===== src/rtl/instr_fetch_pkg.sv =====
// Package fetch_pkg: shared types and constants for the instruction fetch unit.
//   fetch_state_t : IDLE / RUN / HALT sequencing states
//   HALT_INSTR    : instruction word that stops execution
//   *_DEF         : default widths (PC, instruction, jump-LUT index)
//   JUMP_LUT      : absolute jump targets, indexed by JumpIdx
package fetch_pkg;

    localparam int PC_W_DEF      = 8;
    localparam int INSTR_W_DEF   = 9;
    localparam int LUT_IDX_W_DEF = 4;

    localparam logic [INSTR_W_DEF-1:0] HALT_INSTR = 9'h1FF;

    typedef enum logic [1:0] {
        IDLE = 2'd0,
        RUN  = 2'd1,
        HALT = 2'd2
    } fetch_state_t;

    localparam logic [PC_W_DEF-1:0] JUMP_LUT [2**LUT_IDX_W_DEF] = '{
        8'h00, 8'h18, 8'h2C, 8'h47, 8'h55, 8'h60, 8'h6A, 8'h7F,
        8'h80, 8'h93, 8'hA0, 8'hB4, 8'hC8, 8'hD0, 8'hE6, 8'hF8
    };

endpackage


===== src/rtl/instr_fetch_if.sv =====
// Interface instr_fetch_if: control and ROM signals between the fetch unit
// (master) and its surroundings: sequencer, branch/jump logic, InstrROM,
// decode (slave).
//   slave -> master : Start, StartAddr, Stall, BranchTaken, BranchOffset,
//                     JumpEn, JumpIdx, InstrOut
//   master -> slave : InstrAddress, Instr, InstrValid, Done
interface instr_fetch_if
    import fetch_pkg::*;
#(
    parameter int PC_W      = PC_W_DEF,
    parameter int INSTR_W   = INSTR_W_DEF,
    parameter int LUT_IDX_W = LUT_IDX_W_DEF
);
    logic                 Start;
    logic [PC_W-1:0]      StartAddr;
    logic                 Stall;
    logic                 BranchTaken;
    logic [PC_W-1:0]      BranchOffset;
    logic                 JumpEn;
    logic [LUT_IDX_W-1:0] JumpIdx;
    logic [INSTR_W-1:0]   InstrOut;
    logic [PC_W-1:0]      InstrAddress;
    logic [INSTR_W-1:0]   Instr;
    logic                 InstrValid;
    logic                 Done;

    modport master (
        input  Start, StartAddr, Stall, BranchTaken, BranchOffset,
               JumpEn, JumpIdx, InstrOut,
        output InstrAddress, Instr, InstrValid, Done
    );

    modport slave (
        output Start, StartAddr, Stall, BranchTaken, BranchOffset,
               JumpEn, JumpIdx, InstrOut,
        input  InstrAddress, Instr, InstrValid, Done
    );
endinterface


===== src/rtl/instr_fetch_jump_lut.sv =====
// Module jump_lut: combinational jump-target table.
//   jumpIdx in  LUT_IDX_W  table index
//   target  out PC_W       absolute PC for the jump
module jump_lut
    import fetch_pkg::*;
#(
    parameter int PC_W      = PC_W_DEF,
    parameter int LUT_IDX_W = LUT_IDX_W_DEF
) (
    input  logic [LUT_IDX_W-1:0] jumpIdx,
    output logic [PC_W-1:0]      target
);
    assign target = PC_W'(JUMP_LUT[jumpIdx]);
endmodule


===== src/rtl/instr_fetch.sv =====
// Module instr_fetch: program counter / fetch sequencer.
//   Clk        in   rising-edge clock
//   Reset_n    in   asynchronous active-low reset
//   bus        master modport of instr_fetch_if (start, flow control,
//              ROM address/data, decoded-instruction output, Done)
//   CycleCount out  16-bit RUN-cycle counter, present only when the
//              FETCH_CYCLE_COUNT_EN macro is defined
// Start restarts from any state. In RUN, Stall holds everything. Otherwise
// halt > jump > branch > increment. The ROM is combinational, so Instr follows
// InstrAddress in the same cycle.
module instr_fetch
    import fetch_pkg::*;
#(
    parameter int PC_W      = PC_W_DEF,
    parameter int INSTR_W   = INSTR_W_DEF,
    parameter int LUT_IDX_W = LUT_IDX_W_DEF
) (
    input  logic             Clk,
    input  logic             Reset_n,
    instr_fetch_if.master    bus
`ifdef FETCH_CYCLE_COUNT_EN
    ,
    output logic [15:0]      CycleCount
`endif
);
    fetch_state_t    stateQ, stateD;
    logic [PC_W-1:0] pcQ, pcD;
    logic [PC_W-1:0] jumpTarget;
    logic            isHalt;

    jump_lut #(.PC_W(PC_W), .LUT_IDX_W(LUT_IDX_W)) uLut (
        .jumpIdx (bus.JumpIdx),
        .target  (jumpTarget)
    );

    assign isHalt = (bus.InstrOut == INSTR_W'(HALT_INSTR));

    // State register
    always_ff @(posedge Clk or negedge Reset_n) begin
        if (!Reset_n) stateQ <= IDLE;
        else          stateQ <= stateD;
    end

    // Next state
    always_comb begin
        stateD = stateQ;
        if (bus.Start)
            stateD = RUN;
        else if (stateQ == RUN && !bus.Stall && isHalt)
            stateD = HALT;
    end

    // Outputs
    always_comb begin
        bus.InstrAddress = pcQ;
        bus.InstrValid   = (stateQ == RUN);
        bus.Done         = (stateQ == HALT);
        bus.Instr        = (stateQ == RUN) ? bus.InstrOut : '0;
    end

    // Next PC. The branch add is done at PC width, so a two's-complement
    // offset sign-extends for free and the sum wraps mod 2**PC_W.
    always_comb begin
        pcD = pcQ;
        if (bus.Start)
            pcD = bus.StartAddr;
        else if (stateQ == RUN && !bus.Stall && !isHalt) begin
            if (bus.JumpEn)
                pcD = jumpTarget;
            else if (bus.BranchTaken)
                pcD = pcQ + bus.BranchOffset;
            else
                pcD = pcQ + PC_W'(1);
        end
    end

    always_ff @(posedge Clk or negedge Reset_n) begin
        if (!Reset_n) pcQ <= '0;
        else          pcQ <= pcD;
    end

`ifdef FETCH_CYCLE_COUNT_EN
    // Counts every edge spent in RUN, stalls included, plus the edge that halts.
    always_ff @(posedge Clk or negedge Reset_n) begin
        if (!Reset_n)
            CycleCount <= '0;
        else if (bus.Start)
            CycleCount <= '0;
        else if (stateQ == RUN && CycleCount != 16'hFFFF)
            CycleCount <= CycleCount + 16'd1;
    end
`endif

endmodule


===== src/flat_wrapper.sv =====
// flat-port wrapper written by rule: the top's interface ports become plain ports
module instr_fetch_flat import fetch_pkg::*;
#(
    parameter int PC_W      = PC_W_DEF,
    parameter int INSTR_W   = INSTR_W_DEF,
    parameter int LUT_IDX_W = LUT_IDX_W_DEF
)
  (Clk, Reset_n, bus_Start, bus_StartAddr, bus_Stall, bus_BranchTaken, bus_BranchOffset, bus_JumpEn, bus_JumpIdx, bus_InstrOut, bus_InstrAddress, bus_Instr, bus_InstrValid, bus_Done);
  instr_fetch_if #(.PC_W(PC_W), .INSTR_W(INSTR_W), .LUT_IDX_W(LUT_IDX_W)) bus_i ();
  input  logic Clk;
  input  logic Reset_n;
  input wire logic [$bits(bus_i.Start)-1:0] bus_Start;
  input wire logic [$bits(bus_i.StartAddr)-1:0] bus_StartAddr;
  input wire logic [$bits(bus_i.Stall)-1:0] bus_Stall;
  input wire logic [$bits(bus_i.BranchTaken)-1:0] bus_BranchTaken;
  input wire logic [$bits(bus_i.BranchOffset)-1:0] bus_BranchOffset;
  input wire logic [$bits(bus_i.JumpEn)-1:0] bus_JumpEn;
  input wire logic [$bits(bus_i.JumpIdx)-1:0] bus_JumpIdx;
  input wire logic [$bits(bus_i.InstrOut)-1:0] bus_InstrOut;
  output wire logic [$bits(bus_i.InstrAddress)-1:0] bus_InstrAddress;
  output wire logic [$bits(bus_i.Instr)-1:0] bus_Instr;
  output wire logic [$bits(bus_i.InstrValid)-1:0] bus_InstrValid;
  output wire logic [$bits(bus_i.Done)-1:0] bus_Done;
  assign bus_i.Start = bus_Start;
  assign bus_i.StartAddr = bus_StartAddr;
  assign bus_i.Stall = bus_Stall;
  assign bus_i.BranchTaken = bus_BranchTaken;
  assign bus_i.BranchOffset = bus_BranchOffset;
  assign bus_i.JumpEn = bus_JumpEn;
  assign bus_i.JumpIdx = bus_JumpIdx;
  assign bus_i.InstrOut = bus_InstrOut;
  assign bus_InstrAddress = bus_i.InstrAddress;
  assign bus_Instr = bus_i.Instr;
  assign bus_InstrValid = bus_i.InstrValid;
  assign bus_Done = bus_i.Done;
  instr_fetch #(.PC_W(PC_W), .INSTR_W(INSTR_W), .LUT_IDX_W(LUT_IDX_W)) u_core (.Clk(Clk), .Reset_n(Reset_n), .bus(bus_i));
endmodule

===== config.mk =====
export PLATFORM = ihp-sg13g2
export DESIGN_NAME = instr_fetch_flat
export DESIGN_NICKNAME = d
export VERILOG_FILES = /design/src/rtl/instr_fetch_pkg.sv /design/src/rtl/instr_fetch_if.sv /design/src/rtl/instr_fetch_jump_lut.sv /design/src/rtl/instr_fetch.sv /design/src/flat_wrapper.sv
export SDC_FILE = /design/constraint.sdc
export NUM_CORES = 1
export LEC_CHECK = 0
export BUFFER_PORTS_ARGS = -buffer_cell sg13g2_buf_2
export CAP_MARGIN = 10
export CORE_MARGIN = 24
export CORE_UTILIZATION = 53
export CTS_CLUSTER_SIZE = 5
export DETAILED_ROUTE_END_ITERATION = 10
export PLACE_DENSITY = 0.83
export SLEW_MARGIN = 10
export SYNTH_ARGS = -nofsm -noshare
export SYNTH_HDL_FRONTEND = slang
export SYNTH_SLANG_ARGS = --single-unit

===== constraint.sdc =====
create_clock -name Clk -period 1.31 [get_ports Clk]
set_input_delay 0.0655 -clock Clk [delete_from_list [all_inputs] [get_ports Clk]]
set_output_delay 0.0655 -clock Clk [all_outputs]
set_load 0.02 [all_outputs]

[Word level (Yosys, flattened, before mapping)]
Memories as Yosys holds them, arrays and structs flattened.
Index checks and enable logic that the tools add are counted.
Storage, ports and cells
  register bits: 10
  bits in latches: 0
  bits in writable memories: 0
  memory bits (read-only): 128
  output and inout bits: 19
  word-level logic and storage cells: 26
  memories kept: 1
Memory list
  (no name shown): words 16, width 8, read ports 1, clocked after Yosys merged registers in 0, write ports 0, line instr_fetch_jump_lut.sv:13  | assign target = PC_W'(JUMP_LUT[jumpIdx]);
Cells by class
  $add $sub $neg: 2
  $mul: 0
  div/mod/pow operators: 0
  $lt $le $gt $ge: 1
  equality and inequality tests: 3
  shifts and indexed selects: 0
  muxes and demuxes: 9
  bitwise operators: 1
  reductions and logical operators: 7
Operator list (count)
  $mux 8: 6
  $eq 9x9->1 const B: 1
  $mux 9: 1
  $add 8x1->8 const B: 1
  $add 8x8->8: 1
  $ge 5x5->1 const B: 1
  $not 4->5: 1
  $mux 2: 2
  $reduce_bool 2->1: 2
  $logic_and 1x1->1: 3
  $eq 2x1->1 const B: 1
  $eq 2x2->1 const B: 1
  $logic_not 1->1: 2

[Longest topological paths before layout]
Gate-level depths: netlist of the first run.
  depth after elaboration: 7
  mapped depth: 7
  mapped depth without buffers: 6

[Modules after synthesis]
A second synthesis of the first run with hierarchy kept.
Unflattened totals
  cell total of the unflattened synthesis: 211
  area, all modules: 2536.2 µm²
Modules (own cells, without submodules)
  instr_fetch: instances 1, cells each 180, area each 2200.6 µm²
  jump_lut: instances 1, cells each 31, area each 335.6 µm²

[Worst setup path before layout of the first run]
No wires, ideal clock.
  path type: reg2reg
  start point: register u_core.pcQ[3], in the netlist u_core.bus.InstrAddress[3]
  end point: register u_core.pcQ[7], in the netlist u_core.bus.InstrAddress[7]
  arrival time: 1.130 ns
  setup slack: 0.049 ns
  cell stages (with the launch flop): 8
  buffers on the path: 1
  path through: dfrbpq_1 buf_8 nand2_2 a221oi_1 nand3_1 a22oi_1 or3_1 nand4_1
On the way
  longest elaborated chain between the ends: 5
Ends and longest elaborated chain
  start: declaration: line instr_fetch.sv:27  | logic [PC_W-1:0] pcQ, pcD;
  start signal: assignment: line instr_fetch.sv:79  | else pcQ <= pcD;
  $add 8x1->8 / $add 8x8->8 (equally long branches): line instr_fetch.sv:73, instr_fetch.sv:71
  $mux 8 (*): line instr_fetch.sv:70  | else if (bus.BranchTaken)
  $mux 8 (*): line instr_fetch.sv:68  | if (bus.JumpEn)
  $mux 8 (*): line instr_fetch.sv:67  | else if (stateQ == RUN && !bus.Stall && !isHalt) begin
  $mux 8 (*): line instr_fetch.sv:65  | if (bus.Start)
Every way passes the cells marked *; elsewhere a longest branch is shown, timed or not. The select of a mux whose other input is x is not followed.
A chain may end at the register's enable or synchronous reset.

[Worst setup path after layout of the first run]
  start point: register u_core.pcQ[0], in the netlist u_core.bus.InstrAddress[0]
  end point: register u_core.pcQ[4], in the netlist u_core.bus.InstrAddress[4]
The elaborated chain is that of the path after synthesis.

==> impl_results.html, run 1 <==
<table>
<tr><th>Metric</th><th>Value</th></tr>
<tr><th colspan="2">Status</th></tr>
<tr><td>Result of the run</td><td>complete, no violations</td></tr>
<tr><th colspan="2">Yosys</th></tr>
<tr><td>Post-Synthesis Cell Area</td><td>between 2000 and 2500 sq um</td></tr>
<tr><td>Average instance area after synthesis</td><td>approximately 12 sq um</td></tr>
<tr><td>Sequential element share of the synthesized area</td><td>0.2047</td></tr>
<tr><td>Register bit count reported by yosys</td><td>10</td></tr>
<tr><td>Most used flip-flop cell after synthesis</td><td>sg13g2_dfrbpq_1</td></tr>
<tr><td>Synthesized netlist net count</td><td>238</td></tr>
<tr><td>Cell variety after synth</td><td>32</td></tr>
<tr><td>Total number of yosys warnings</td><td>1</td></tr>
<tr><td>Gate count of the mapped netlist</td><td>203</td></tr>
<tr><th colspan="2">GRT</th></tr>
<tr><td>Gr ovfl total</td><td>0</td></tr>
<tr><td>Number of global-route vias before repair</td><td>roughly 1600</td></tr>
<tr><td>First-pass GRT wire length</td><td>approximately 9.5 mm</td></tr>
<tr><td>Global Route Usage Sum</td><td>0.06328</td></tr>
<tr><td>Number of antenna violations at the first check in global routing</td><td>0</td></tr>
<tr><td>Largest net degree at the start of global routing</td><td>9</td></tr>
<tr><th colspan="2">Setup path</th></tr>
<tr><td>Largest driver fanout on the critical path</td><td>6</td></tr>
<tr><td>Type of origin of the critical path</td><td>flip-flop</td></tr>
<tr><td>Arrival time of data at the critical path endpoint</td><td>1320 ps</td></tr>
<tr><td>Number of cells traversed by the worst register-to-register path</td><td>7</td></tr>
<tr><td>Setup crit end kind</td><td>flip-flop</td></tr>
<tr><td>Source of the worst register-to-register timing path</td><td>u_core.bus.InstrAddress[0]</td></tr>
<tr><td>End of the worst register-to-register path</td><td>u_core.bus.InstrAddress[4]</td></tr>
<tr><td>Setup Crit Path Kind</td><td>flip-flop to flip-flop</td></tr>
<tr><td>Reg2Reg Setup Slack</td><td>approximately 26 ps</td></tr>
<tr><td>Critical path data required time</td><td>between 1000 and 1500 ps</td></tr>
<tr><th colspan="2">Timing</th></tr>
<tr><td>Max-fanout violation count</td><td>0</td></tr>
<tr><td>Largest clock skew in the final design</td><td>roughly 8.6 ps</td></tr>
<tr><td>Number of pins with negative max-slew slack in the final report</td><td>0</td></tr>
<tr><td>Worst-case headroom to the max-slew limit</td><td>0.9020</td></tr>
<tr><td>Period utilization</td><td>0.9801</td></tr>
<tr><td>Crit path time final</td><td>roughly 1300 ps</td></tr>
<tr><td>Setup tns final</td><td>0 ps</td></tr>
<tr><td>RSZ-0062 raised after global routing</td><td>true</td></tr>
<tr><td>F_max</td><td>0.7788 GHz</td></tr>
<tr><td>Final-report hold violation count</td><td>0</td></tr>
<tr><td>Total of endpoints with negative setup slack in the final report</td><td>0</td></tr>
<tr><td>Worst Tran Pin Value</td><td>around 250 ps</td></tr>
<tr><th colspan="2">Final layout</th></tr>
<tr><td>Number of diodes added for antenna fixing</td><td>0</td></tr>
<tr><td>Fill cell instance count of the final layout</td><td>251</td></tr>
<tr><td>Post-Layout Cell Count</td><td>282</td></tr>
<tr><td>Layout overhead on the synthesized area</td><td>27.29%</td></tr>
<tr><td>Leading cell type in the layout, fill and taps excluded</td><td>sg13g2_buf_2</td></tr>
<tr><td>Core occupancy in the finished layout</td><td>0.7105</td></tr>
<tr><td>Commonest cells after routing, fill and taps aside</td><td>sg13g2_buf_2 (60), sg13g2_buf_1 (30), sg13g2_nand2_1 (26)</td></tr>
<tr><td>Final #Nets</td><td>about 320</td></tr>
<tr><td>Share of cells above drive strength 1</td><td>0.2411</td></tr>
<tr><th colspan="2">Min path</th></tr>
<tr><td>WHS Endpoint</td><td>u_core.bus.InstrAddress[5]</td></tr>
<tr><td>Worst min-delay path category</td><td>primary input to flip-flop</td></tr>
<tr><td>Cell depth of the worst hold path</td><td>3</td></tr>
<tr><td>Start point of the worst min-delay path</td><td>bus_StartAddr[5]</td></tr>
<tr><th colspan="2">Pwr</th></tr>
<tr><td>Power per Cell Area</td><td>between 300 and 400 nW/um^2</td></tr>
<tr><td>Sum of internal, switching and leakage power</td><td>~0.97 mW</td></tr>
<tr><td>Cell leakage power</td><td>88.98 nW</td></tr>
<tr><td>Maximum resistive drop on vdd</td><td>around 3500 uV</td></tr>
<tr><th colspan="2">Floorplan</th></tr>
<tr><td>IO Pins</td><td>54</td></tr>
<tr><td>X dimension of the die</td><td>115.2 microns</td></tr>
<tr><td>DIE HEIGHT</td><td>~120 microns</td></tr>
<tr><td>Std-Cell Rows</td><td>17</td></tr>
<tr><td>Initial standard-cell utilization of the core</td><td>0.5582</td></tr>
<tr><td>Die Area</td><td>around 13000 sq um</td></tr>
<tr><td>Tap cell count</td><td>0</td></tr>
<tr><td>Standard cell core area</td><td>approximately 4300 sq um</td></tr>
<tr><th colspan="2">Route</th></tr>
<tr><td>Iteration count of the initial detailed-routing pass</td><td>4</td></tr>
<tr><td>Remaining antenna violation count after routing</td><td>0</td></tr>
<tr><td>Detailed-route wire length per cell</td><td>approximately 23 microns</td></tr>
<tr><td>Count of unresolved DRC violations after routing</td><td>0</td></tr>
<tr><td>Drt total wl</td><td>around 6.5 mm</td></tr>
<tr><td>Initial drt markers</td><td>~130</td></tr>
<tr><td>Vias post-DR</td><td>between 1500 and 2000</td></tr>
<tr><td>Via density per instance</td><td>roughly 5.8</td></tr>
<tr><th colspan="2">Clock network</th></tr>
<tr><td>Clock Tree Root</td><td>sg13g2_buf_2</td></tr>
<tr><td>TritonCTS clock tree</td><td>built</td></tr>
<tr><td>Clock insertion delay at the later pin of the skew report</td><td>170 ps</td></tr>
<tr><td>Number of buffers added to fix hold violations after cts</td><td>0</td></tr>
<tr><td>Clk sinks</td><td>10</td></tr>
<tr><td>Clock slew at reported path FFs</td><td>70 ps</td></tr>
<tr><td>Clk buf depth</td><td>2</td></tr>
<tr><td>CTS H-Tree Depth</td><td>1</td></tr>
<tr><td>Number of buffers created by CTS</td><td>3</td></tr>
<tr><th colspan="2">Placed design</th></tr>
<tr><td>Final estimated routing congestion in global placement</td><td>0.4963</td></tr>
<tr><td>HPWL Detailed</td><td>roughly 5.2 mm</td></tr>
<tr><td>Total of buffers placed on input and output ports</td><td>53</td></tr>
<tr><td>Cell Count Post-Placement</td><td>approximately 270</td></tr>
<tr><th colspan="2">Flow run</th></tr>
<tr><td>Number of max-capacitance violations reported</td><td>0</td></tr>
</table>
## how the worst max path moves through the flow
stage	from	end	slack (ps)	depth (start not counted)
after floorplan	u_core.bus.InstrAddress[3]	u_core.bus.InstrAddress[7]	50	7
after global placement	u_core.bus.InstrAddress[0]	u_core.bus.InstrAddress[4]	90	7
after detailed placement	u_core.bus.InstrAddress[0]	u_core.bus.InstrAddress[4]	60	7
after CTS	u_core.bus.InstrAddress[0]	u_core.bus.InstrAddress[4]	30	7
after global routing	u_core.bus.InstrAddress[0]	u_core.bus.InstrAddress[6]	-80	7
final	u_core.bus.InstrAddress[0]	u_core.bus.InstrAddress[4]	30	7
## final cells by class
type                       instances  area [sq um]  area share
clock buffer                       3         27.22    0.008934
inverter                          10         56.25     0.01846
multi-input combinational        172          1735      0.5694
sequential                        10         493.5      0.1620
timing repair buffer              87         734.8      0.2412
## worst max-delay path, stage by stage (launching register included)
cell and delay, ps:
sg13g2_dfrbpq_2 210, sg13g2_a21o_1 120, sg13g2_a221oi_1 210, sg13g2_buf_2 160
sg13g2_inv_1 40, sg13g2_a221oi_1 190, sg13g2_nor4_2 90, sg13g2_a221oi_1 130
## synth_stat cells, types with 5 or more instances
cell type	number	area share
sg13g2_dfrbpq_1	10	0.20
sg13g2_a221oi_1	9	0.055
sg13g2_nor2b_1	8	0.030
sg13g2_buf_1	7	0.021
sg13g2_a21o_1	7	0.037
sg13g2_mux2_1	7	0.053
sg13g2_a21oi_1	8	0.030
sg13g2_and2_1	24	0.091
sg13g2_o21ai_1	20	0.076
sg13g2_inv_1	9	0.020
sg13g2_nor3_1	9	0.034
sg13g2_nand2b_1	5	0.019
sg13g2_nor4_1	6	0.027
sg13g2_nor2_1	11	0.033
sg13g2_nand3_1	7	0.027
sg13g2_nand2_1	26	0.079
## metrics by stage
stage               worst slack [ps]  hold WS (ps)  area, sq um
finish                         26.01         52.29         3046
detailed placement             60.56         229.6         2923
global placement               93.54         231.3         2923
global route                  -78.07         44.38         3046
CTS                            33.40         45.21         2950
floorplan                      49.00         161.1         2393
## sequential cells by signal, indices dropped and copies added, names as in the netlist
name and cells:
u_core.bus.InstrAddress 8, u_core.stateQ 2
## logic make-up after synthesis
kind of cell           after synthesis  share of synthesized area
AND/OR/NAND/NOR                    114                     0.4314
AO/OA/AOI/OAI                       48                     0.2160
flip-flops                          10                     0.2047
XOR/XNOR                             3                    0.01820
buffers and inverters               21                    0.07658
multiplexers                         7                    0.05307
## where the power goes
group | internal (mW) | switching, mW
logic | 0.177 | 0.208
clock network | 0.0459 | 0.0724
registers | 0.440 | 0.0244
total | 0.663 | 0.305
## metal layers
layer | up-vias | wire length [microns] | track usage
Metal4 | 0 | 255 | 0
Metal2 | 699 | 3685 | 0.1767
Metal1 | 883 | - | -
Metal3 | 60 | 2518 | 0.08775
Metal5 | - | 0 | 0
## what timing repair did
action,4_1_cts,5_1_grt
gates resized for setup,0,5
setup endpoints to repair,0,6
setup buffers,0,10
No activity file was read; power rests on OpenSTA's default activity.
==> run 2: changes to the inputs <==
--- a/config.mk
+++ b/config.mk
@@ -8,10 +8,11 @@
 export BUFFER_PORTS_ARGS = -buffer_cell sg13g2_buf_2
 export CAP_MARGIN = 10
 export CORE_MARGIN = 24
-export CORE_UTILIZATION = 53
+export CORE_UTILIZATION = 54
+export CTS_BUF_LIST = sg13g2_buf_2 sg13g2_buf_4 sg13g2_buf_8
 export CTS_CLUSTER_SIZE = 5
 export DETAILED_ROUTE_END_ITERATION = 10
-export PLACE_DENSITY = 0.83
+export PLACE_DENSITY = 0.84
 export SLEW_MARGIN = 10
 export SYNTH_ARGS = -nofsm -noshare
 export SYNTH_HDL_FRONTEND = slang
==> run 2 against run 1 <==
The flow now finishes with violations (setup timing); total power decreased by 1.8%; sequential cell count did not move; sequential power is 0.9% higher; critical path depth did not move; worst hold slack better by 5.7 ps; final area down 1.9%; critical path type unchanged.
==> impl_results.html, run 2 (same netlist as run 1, synthesis figures left out) <==
<table>
<tr><th>Metric</th><th>Value</th></tr>
<tr><th colspan="2">Clock network</th></tr>
<tr><td>Clock insertion delay at the later pin of the skew report</td><td>170 ps (about the same)</td></tr>
<tr><td>Clock slew at reported path FFs</td><td>70 ps (about the same)</td></tr>
<tr><td>TritonCTS clock tree</td><td>built (unchanged)</td></tr>
<tr><td>Clk buf depth</td><td>2 (unchanged)</td></tr>
<tr><td>Number of buffers added to fix hold violations after cts</td><td>0 (unchanged)</td></tr>
<tr><td>Clock Tree Root</td><td>sg13g2_buf_2 (unchanged)</td></tr>
<tr><td>CTS H-Tree Depth</td><td>1 (unchanged)</td></tr>
<tr><td>Clk sinks</td><td>10 (unchanged)</td></tr>
<tr><td>Number of buffers created by CTS</td><td>3 (unchanged)</td></tr>
<tr><th colspan="2">Final layout</th></tr>
<tr><td>Max reg flops</td><td>8 (unchanged)</td></tr>
<tr><td>Layout overhead on the synthesized area</td><td>24.87% (was 27.29%)</td></tr>
<tr><td>Fill cell instance count of the final layout</td><td>209 (was 251)</td></tr>
<tr><td>Number of diodes added for antenna fixing</td><td>0 (unchanged)</td></tr>
<tr><td>Final standard cell area without fillers</td><td>2988 sq um (was 3046 sq um)</td></tr>
<tr><td>Core occupancy in the finished layout</td><td>0.7459 (was 0.7105)</td></tr>
<tr><td>Post-Layout Cell Count</td><td>271 (was 282)</td></tr>
<tr><td>Commonest cells after routing, fill and taps aside</td><td>sg13g2_buf_2 (58), sg13g2_nand2_1 (25), sg13g2_and2_1 (24) (was sg13g2_buf_2 (60), sg13g2_buf_1 (30), sg13g2_nand2_1 (26))</td></tr>
<tr><td>Share of cells above drive strength 1</td><td>0.2694 (was 0.2411)</td></tr>
<tr><td>Final #Nets</td><td>308 (was 319)</td></tr>
<tr><td>Leading cell type in the layout, fill and taps excluded</td><td>sg13g2_buf_2 (unchanged)</td></tr>
<tr><th colspan="2">Timing</th></tr>
<tr><td>Largest clock skew in the final design</td><td>7.539 ps (was 8.556 ps)</td></tr>
<tr><td>Number of pins with negative max-slew slack in the final report</td><td>0 (unchanged)</td></tr>
<tr><td>Final-report hold violation count</td><td>0 (unchanged)</td></tr>
<tr><td>RSZ-0062 raised after global routing</td><td>true (unchanged)</td></tr>
<tr><td>Total of endpoints with negative setup slack in the final report</td><td>1 (was 0)</td></tr>
<tr><td>Post-route worst setup slack</td><td>-16.20 ps (was 26.01 ps)</td></tr>
<tr><td>Crit path time final</td><td>1326 ps (was 1284 ps)</td></tr>
<tr><td>Worst Tran Pin Value</td><td>320.8 ps (was 245.8 ps)</td></tr>
<tr><td>Worst hold margin</td><td>58.04 ps (was 52.29 ps)</td></tr>
<tr><td>F_max</td><td>0.7540 GHz (was 0.7788 GHz)</td></tr>
<tr><td>Max-fanout violation count</td><td>0 (unchanged)</td></tr>
<tr><td>Worst-case headroom to the max-slew limit</td><td>0.8720 (was 0.9020)</td></tr>
<tr><td>Period utilization</td><td>1.012 (was 0.9801)</td></tr>
<tr><th colspan="2">Floorplan</th></tr>
<tr><td>DIE HEIGHT</td><td>114.6 microns (was 115.2 microns)</td></tr>
<tr><td>IO Pins</td><td>54 (unchanged)</td></tr>
<tr><td>X dimension of the die</td><td>114.6 microns (was 115.2 microns)</td></tr>
<tr><td>Standard cell core area</td><td>4006 sq um (was 4287 sq um)</td></tr>
<tr><td>Std-Cell Rows</td><td>16 (was 17)</td></tr>
<tr><td>Die Area</td><td>13130 sq um (was 13270 sq um)</td></tr>
<tr><td>Initial standard-cell utilization of the core</td><td>0.5974 (was 0.5582)</td></tr>
<tr><td>Tap cell count</td><td>0 (unchanged)</td></tr>
<tr><th colspan="2">Placed design</th></tr>
<tr><td>Total of buffers placed on input and output ports</td><td>53 (unchanged)</td></tr>
<tr><td>Final estimated routing congestion in global placement</td><td>0.4869 (was 0.4963)</td></tr>
<tr><td>Post-Place Worst Slack</td><td>42.34 ps (was 60.56 ps)</td></tr>
<tr><td>Cell Count Post-Placement</td><td>266 (was 269)</td></tr>
<tr><td>HPWL Detailed</td><td>5.328 mm (was 5.234 mm)</td></tr>
<tr><td>Post-placement cell area</td><td>2901 sq um (was 2923 sq um)</td></tr>
<tr><th colspan="2">Route</th></tr>
<tr><td>Drt total wl</td><td>6.544 mm (was 6.459 mm)</td></tr>
<tr><td>Initial drt markers</td><td>203 (was 125)</td></tr>
<tr><td>Detailed-route wire length per cell</td><td>24.15 microns (was 22.90 microns)</td></tr>
<tr><td>Count of unresolved DRC violations after routing</td><td>0 (unchanged)</td></tr>
<tr><td>Remaining antenna violation count after routing</td><td>0 (unchanged)</td></tr>
<tr><td>Via density per instance</td><td>6.100 (was 5.823)</td></tr>
<tr><td>Iteration count of the initial detailed-routing pass</td><td>4 (unchanged)</td></tr>
<tr><td>Vias post-DR</td><td>1653 (was 1642)</td></tr>
<tr><th colspan="2">Setup path</th></tr>
<tr><td>Setup Crit Path Kind</td><td>flip-flop to flip-flop (unchanged)</td></tr>
<tr><td>Arrival time of data at the critical path endpoint</td><td>1350 ps (was 1320 ps)</td></tr>
<tr><td>Critical path data required time</td><td>1330 ps (was 1350 ps)</td></tr>
<tr><td>Setup crit end kind</td><td>flip-flop (unchanged)</td></tr>
<tr><td>Type of origin of the critical path</td><td>flip-flop (unchanged)</td></tr>
<tr><td>Largest driver fanout on the critical path</td><td>5 (was 6)</td></tr>
<tr><th colspan="2">GRT</th></tr>
<tr><td>First-pass GRT wire length</td><td>9.597 mm (was 9.475 mm)</td></tr>
<tr><td>Number of antenna violations at the first check in global routing</td><td>0 (unchanged)</td></tr>
<tr><td>Number of global-route vias before repair</td><td>1558 (was 1570)</td></tr>
<tr><td>Gr ovfl total</td><td>0 (unchanged)</td></tr>
<tr><td>Global Route Usage Sum</td><td>0.06585 (was 0.06328)</td></tr>
<tr><td>Largest net degree at the start of global routing</td><td>9 (unchanged)</td></tr>
<tr><th colspan="2">Status</th></tr>
<tr><td>Violated checks</td><td>setup timing</td></tr>
<tr><td>Result of the run</td><td>finished with violations (was complete, no violations)</td></tr>
<tr><th colspan="2">Flow run</th></tr>
<tr><td>Number of max-capacitance violations reported</td><td>0 (unchanged)</td></tr>
<tr><th colspan="2">Min path</th></tr>
<tr><td>Worst min-delay path category</td><td>primary input to flip-flop (unchanged)</td></tr>
<tr><th colspan="2">Pwr</th></tr>
<tr><td>Power per Cell Area</td><td>318.2 nW/um^2 (was 317.7 nW/um^2)</td></tr>
<tr><td>Cell leakage power</td><td>79.07 nW (was 88.98 nW)</td></tr>
<tr><td>Maximum resistive drop on vdd</td><td>3311 uV (was 3506 uV)</td></tr>
</table>
==> run 2: cell types whose count changed in the layout (fill, tap and decap cells not counted), moves of 2 or more <==
cell	delta
sg13g2_buf_1	-9
sg13g2_buf_2	-2
sg13g2_dfrbpq_1	-2
sg13g2_dfrbpq_2	+2
==> run 2: what timing repair did <==
item | in CTS | in global routing
setup buffers | 0 | 2
setup endpoints to repair | 0 | 5
gates resized for setup | 0 | 12
==> run 2: path summary, 6_finish.rpt <==
check                                                start                          to  slack, ps  depth (start not counted)
worst max-delay path            u_core.bus.InstrAddress[1]  u_core.bus.InstrAddress[4]        -20                          7
worst min-delay path                      bus_StartAddr[5]  u_core.bus.InstrAddress[5]         60                          3
worst max register to register  u_core.bus.InstrAddress[1]  u_core.bus.InstrAddress[4]        -20                          7
worst min register to register            u_core.stateQ[1]            u_core.stateQ[1]        320                          2
max in group asynchronous                          Reset_n            u_core.stateQ[0]        950                          2
min in group asynchronous                          Reset_n  u_core.bus.InstrAddress[1]        120                          1
==> run 2: layout make-up <==
class / count / area [sq um] / share of cell area
multi-input cells: 172 / 1755 / 0.5871
inverters: 10 / 58.06 / 0.01943
repair buffers: 76 / 651.4 / 0.2180
clock buffers: 3 / 27.22 / 0.009107
flip-flops and latches: 10 / 497.1 / 0.1664
==> run 2: worst max-delay path, cell delays in order, from the launching register on <==
cell and delay [ps]:
sg13g2_dfrbpq_2 210, sg13g2_a21o_1 120, sg13g2_a221oi_1 220, sg13g2_buf_2 150, sg13g2_or2_1 110, sg13g2_nor2_1 70, sg13g2_or3_1 140, sg13g2_a221oi_1 150
==> run 2: through the flow <==
step | power [mW] | setup TNS, ps
2_1_floorplan | 0.6993 | 0
3_3_place_gp | 0.8151 | 0
3_5_place_dp | 0.8224 | 0
4_1_cts | 0.9357 | 0
5_1_grt | 1.004 | -141.3
6_report | 0.9509 | -16.20
==> run 2: where the power goes <==
part	internal [mW]	switching [mW]
registers	0.443	0.0256
logic	0.166	0.203
clock network	0.0457	0.0674
==> run 2: metal layers <==
layer   global-route usage  routed length (microns)  part of all wire  vias to the layer above
Metal1                   -                        -                 -                      866
Metal2              0.1850                     3697              0.56                      714
Metal3             0.08896                     2481              0.38                       73
Metal4            0.001477                      365             0.056                        0
Metal5                   0                        0                 0                        -
==> run 3: changes to the inputs <==
--- a/config.mk
+++ b/config.mk
@@ -12,6 +12,7 @@
 export CTS_BUF_LIST = sg13g2_buf_2 sg13g2_buf_4 sg13g2_buf_8
 export CTS_CLUSTER_SIZE = 5
 export DETAILED_ROUTE_END_ITERATION = 10
+export GPL_TIMING_DRIVEN = 0
 export PLACE_DENSITY = 0.84
 export SLEW_MARGIN = 10
 export SYNTH_ARGS = -nofsm -noshare
==> run 3 against run 2 <==
The flow still finishes with violations (setup timing); clock skew rose by 2.7 ps; clock power increased by 6%; routed wire length rose by 6.0%; maximum frequency is 4.7% lower; worst hold slack lost 1.2 ps; register-to-register slack worse by 70 ps; clock-buffer cell count did not move; die area unchanged; combinational power increased by 17%; first-iteration DRC count down 3.0%; largest cell class unchanged.
==> impl_results.html, run 3 (same netlist as run 1, synthesis figures left out) <==
<table>
<tr><th>Metric</th><th>Value</th></tr>
<tr><th colspan="2">Status</th></tr>
<tr><td>Result of the run</td><td>finished with violations (unchanged)</td></tr>
<tr><td>Violated checks</td><td>setup timing (unchanged)</td></tr>
<tr><th colspan="2">GRT</th></tr>
<tr><td>Largest net degree at the start of global routing</td><td>9 (unchanged)</td></tr>
<tr><td>Gr ovfl total</td><td>0 (unchanged)</td></tr>
<tr><td>Number of antenna violations at the first check in global routing</td><td>0 (unchanged)</td></tr>
<tr><td>Global Route Usage Sum</td><td>0.07188 (was 0.06585)</td></tr>
<tr><td>Number of global-route vias before repair</td><td>1607 (was 1558)</td></tr>
<tr><td>First-pass GRT wire length</td><td>10.42 mm (was 9.597 mm)</td></tr>
<tr><th colspan="2">Setup path</th></tr>
<tr><td>Reg2Reg Setup Slack</td><td>-80 ps (was -20 ps)</td></tr>
<tr><td>Source of the worst register-to-register timing path</td><td>u_core.bus.InstrAddress[0] (was u_core.bus.InstrAddress[1])</td></tr>
<tr><td>Type of origin of the critical path</td><td>flip-flop (unchanged)</td></tr>
<tr><td>Setup Crit Path Kind</td><td>flip-flop to flip-flop (unchanged)</td></tr>
<tr><td>Number of cells traversed by the worst register-to-register path</td><td>9 (was 7)</td></tr>
<tr><td>Critical path data required time</td><td>1350 ps (was 1330 ps)</td></tr>
<tr><td>End point of the critical path</td><td>u_core.bus.InstrAddress[5] (was u_core.bus.InstrAddress[4])</td></tr>
<tr><td>Arrival time of data at the critical path endpoint</td><td>1430 ps (was 1350 ps)</td></tr>
<tr><td>Largest driver fanout on the critical path</td><td>5 (unchanged)</td></tr>
<tr><td>Setup crit start</td><td>u_core.bus.InstrAddress[0] (was u_core.bus.InstrAddress[1])</td></tr>
<tr><td>Setup crit end kind</td><td>flip-flop (unchanged)</td></tr>
<tr><td>End of the worst register-to-register path</td><td>u_core.bus.InstrAddress[5] (was u_core.bus.InstrAddress[4])</td></tr>
<tr><th colspan="2">Timing</th></tr>
<tr><td>Post-route worst setup slack</td><td>-81.90 ps (was -16.20 ps)</td></tr>
<tr><td>Number of pins with negative max-slew slack in the final report</td><td>0 (unchanged)</td></tr>
<tr><td>Total of endpoints with negative setup slack in the final report</td><td>5 (was 1)</td></tr>
<tr><td>Period utilization</td><td>1.063 (was 1.012)</td></tr>
<tr><td>Final-report hold violation count</td><td>0 (unchanged)</td></tr>
<tr><td>Worst Tran Pin Value</td><td>296.9 ps (was 320.8 ps)</td></tr>
<tr><td>Largest clock skew in the final design</td><td>10.25 ps (was 7.539 ps)</td></tr>
<tr><td>Crit path time final</td><td>1392 ps (was 1326 ps)</td></tr>
<tr><td>F_max</td><td>0.7184 GHz (was 0.7540 GHz)</td></tr>
<tr><td>Worst-case headroom to the max-slew limit</td><td>0.8816 (was 0.8720)</td></tr>
<tr><td>RSZ-0062 raised after global routing</td><td>true (unchanged)</td></tr>
<tr><td>Max-fanout violation count</td><td>0 (unchanged)</td></tr>
<tr><th colspan="2">Clock network</th></tr>
<tr><td>Clock insertion delay at the later pin of the skew report</td><td>170 ps (about the same)</td></tr>
<tr><td>Number of buffers created by CTS</td><td>3 (unchanged)</td></tr>
<tr><td>Clk sinks</td><td>10 (unchanged)</td></tr>
<tr><td>CTS H-Tree Depth</td><td>1 (unchanged)</td></tr>
<tr><td>TritonCTS clock tree</td><td>built (unchanged)</td></tr>
<tr><td>Clock Tree Root</td><td>sg13g2_buf_2 (unchanged)</td></tr>
<tr><td>Clk buf depth</td><td>2 (unchanged)</td></tr>
<tr><td>Clock slew at reported path FFs</td><td>70 ps (about the same)</td></tr>
<tr><td>Number of buffers added to fix hold violations after cts</td><td>0 (unchanged)</td></tr>
<tr><th colspan="2">Final layout</th></tr>
<tr><td>Max reg flops</td><td>8 (unchanged)</td></tr>
<tr><td>Final #Nets</td><td>322 (was 308)</td></tr>
<tr><td>Leading cell type in the layout, fill and taps excluded</td><td>sg13g2_buf_2 (unchanged)</td></tr>
<tr><td>Number of diodes added for antenna fixing</td><td>0 (unchanged)</td></tr>
<tr><td>Layout overhead on the synthesized area</td><td>32.22% (was 24.87%)</td></tr>
<tr><td>Post-Layout Cell Count</td><td>285 (was 271)</td></tr>
<tr><td>Share of cells above drive strength 1</td><td>0.2561 (was 0.2694)</td></tr>
<tr><td>Commonest cells after routing, fill and taps aside</td><td>sg13g2_buf_2 (57), sg13g2_buf_1 (28), sg13g2_nand2_1 (26) (was sg13g2_buf_2 (58), sg13g2_nand2_1 (25), sg13g2_and2_1 (24))</td></tr>
<tr><th colspan="2">Pwr</th></tr>
<tr><td>Switch share</td><td>0.3124 (was 0.3116)</td></tr>
<tr><td>Internal cell power</td><td>0.6993 mW (was 0.6545 mW)</td></tr>
<tr><td>Power share of the combinational group</td><td>0.425 (was 0.388)</td></tr>
<tr><td>Maximum resistive drop on vdd</td><td>3583 uV (was 3311 uV)</td></tr>
<tr><td>Cell leakage power</td><td>74.74 nW (was 79.07 nW)</td></tr>
<tr><td>Clock power share</td><td>0.118 (was 0.119)</td></tr>
<tr><td>Psw</td><td>0.3177 mW (was 0.2963 mW)</td></tr>
<tr><td>Share of power burned in registers</td><td>0.457 (was 0.493)</td></tr>
<tr><td>Power per Cell Area</td><td>321.4 nW/um^2 (was 318.2 nW/um^2)</td></tr>
<tr><td>Sum of internal, switching and leakage power</td><td>1.017 mW (was 0.9509 mW)</td></tr>
<tr><th colspan="2">Route</th></tr>
<tr><td>Iteration count of the initial detailed-routing pass</td><td>4 (unchanged)</td></tr>
<tr><td>Drt total wl</td><td>6.935 mm (was 6.544 mm)</td></tr>
<tr><td>Detailed-route wire length per cell</td><td>24.33 microns (was 24.15 microns)</td></tr>
<tr><td>Count of unresolved DRC violations after routing</td><td>0 (unchanged)</td></tr>
<tr><td>Via density per instance</td><td>6.081 (was 6.100)</td></tr>
<tr><td>Initial drt markers</td><td>197 (was 203)</td></tr>
<tr><td>Vias post-DR</td><td>1733 (was 1653)</td></tr>
<tr><td>Remaining antenna violation count after routing</td><td>0 (unchanged)</td></tr>
<tr><th colspan="2">Flow run</th></tr>
<tr><td>Number of max-capacitance violations reported</td><td>0 (unchanged)</td></tr>
<tr><th colspan="2">Placed design</th></tr>
<tr><td>Cell Count Post-Placement</td><td>266 (unchanged)</td></tr>
<tr><td>HPWL Detailed</td><td>5.473 mm (was 5.328 mm)</td></tr>
<tr><td>Final estimated routing congestion in global placement</td><td>0.4839 (was 0.4869)</td></tr>
<tr><td>Total of buffers placed on input and output ports</td><td>51 (was 53)</td></tr>
<tr><th colspan="2">Min path</th></tr>
<tr><td>Start point of the worst min-delay path</td><td>bus_StartAddr[2] (was bus_StartAddr[5])</td></tr>
<tr><td>Cell depth of the worst hold path</td><td>3 (unchanged)</td></tr>
<tr><td>Worst min-delay path category</td><td>primary input to flip-flop (unchanged)</td></tr>
<tr><th colspan="2">Floorplan</th></tr>
<tr><td>Initial standard-cell utilization of the core</td><td>0.5974 (unchanged)</td></tr>
<tr><td>Tap cell count</td><td>0 (unchanged)</td></tr>
<tr><td>Std-Cell Rows</td><td>16 (unchanged)</td></tr>
<tr><td>Standard cell core area</td><td>4006 sq um (unchanged)</td></tr>
<tr><td>DIE HEIGHT</td><td>114.6 microns (unchanged)</td></tr>
<tr><td>IO Pins</td><td>54 (unchanged)</td></tr>
<tr><td>Die Area</td><td>13130 sq um (unchanged)</td></tr>
<tr><td>X dimension of the die</td><td>114.6 microns (unchanged)</td></tr>
</table>
[run 3: cell type report]
class                   count  area [sq um]
multi-input cells         172          1731
fillers                   183         841.9
repair buffers             79         727.6
flip-flops and latches     10         495.3
plain buffers              11         127.0
inverters                  10         56.25
clock buffers               3         27.22
[run 3: power by group through the flow]
stage	Sequential [mW]	Combinational [mW]	Clock (mW)
3_3_place_gp	0.474	0.345	0
4_1_cts	0.464	0.397	0.119
6_report	0.465	0.433	0.120
5_1_grt	0.467	0.473	0.127
2_1_floorplan	0.484	0.215	0
3_5_place_dp	0.467	0.369	0
[run 3: metal layers]
metal | vias to the layer above | routed length [microns] | track usage
Metal4 | 0 | 344 | 0.0003693
Metal5 | - | 0 | 0
Metal3 | 74 | 2848 | 0.1031
Metal2 | 767 | 3741 | 0.1953
Metal1 | 892 | - | -
[run 3: worst max-delay path: stages (launching register included)]
cell	delay, ps
sg13g2_dfrbpq_2	210
sg13g2_buf_8	80
sg13g2_a21o_1	110
sg13g2_a221oi_1	80
sg13g2_buf_4	110
sg13g2_o21ai_1	200
sg13g2_buf_1	130
sg13g2_a21o_1	100
sg13g2_nand4_1	130
sg13g2_o21ai_1	110
[run 3: worst min-delay path by stage]
| stage | endpoint | slack, ps |
|---|---|---|
| after floorplan | u_core.bus.InstrAddress[0] | 160 |
| after global placement | u_core.bus.InstrAddress[5] | 230 |
| after detailed placement | u_core.bus.InstrAddress[5] | 230 |
| after CTS | u_core.bus.InstrAddress[2] | 50 |
| after global routing | u_core.bus.InstrAddress[2] | 50 |
| final | u_core.bus.InstrAddress[2] | 60 |
[run 3: through the flow]
step | area [sq um] | utilization | hold slack, ps | setup TNS, ps | setup slack (ps)
after floorplan | 2393 | - | 161.1 | 0 | 49.00
after global placement | 2856 | 0.7129 | 230.0 | -92.78 | -44.42
after detailed placement | 2943 | 0.7346 | 228.8 | -743.8 | -264.8
after CTS | 3063 | 0.7645 | 50.66 | -63.17 | -40.67
after global routing | 3164 | 0.7899 | 50.78 | -952.7 | -201.3
final | 3164 | 0.7899 | 56.87 | -309.5 | -81.90
[run 3: repair_timing]
action                     4_1_cts  5_1_grt
setup buffers                    6       10
gates resized for setup          9        6
cloned                           0        0
setup endpoints to repair        5        7
pin swaps                       10       10
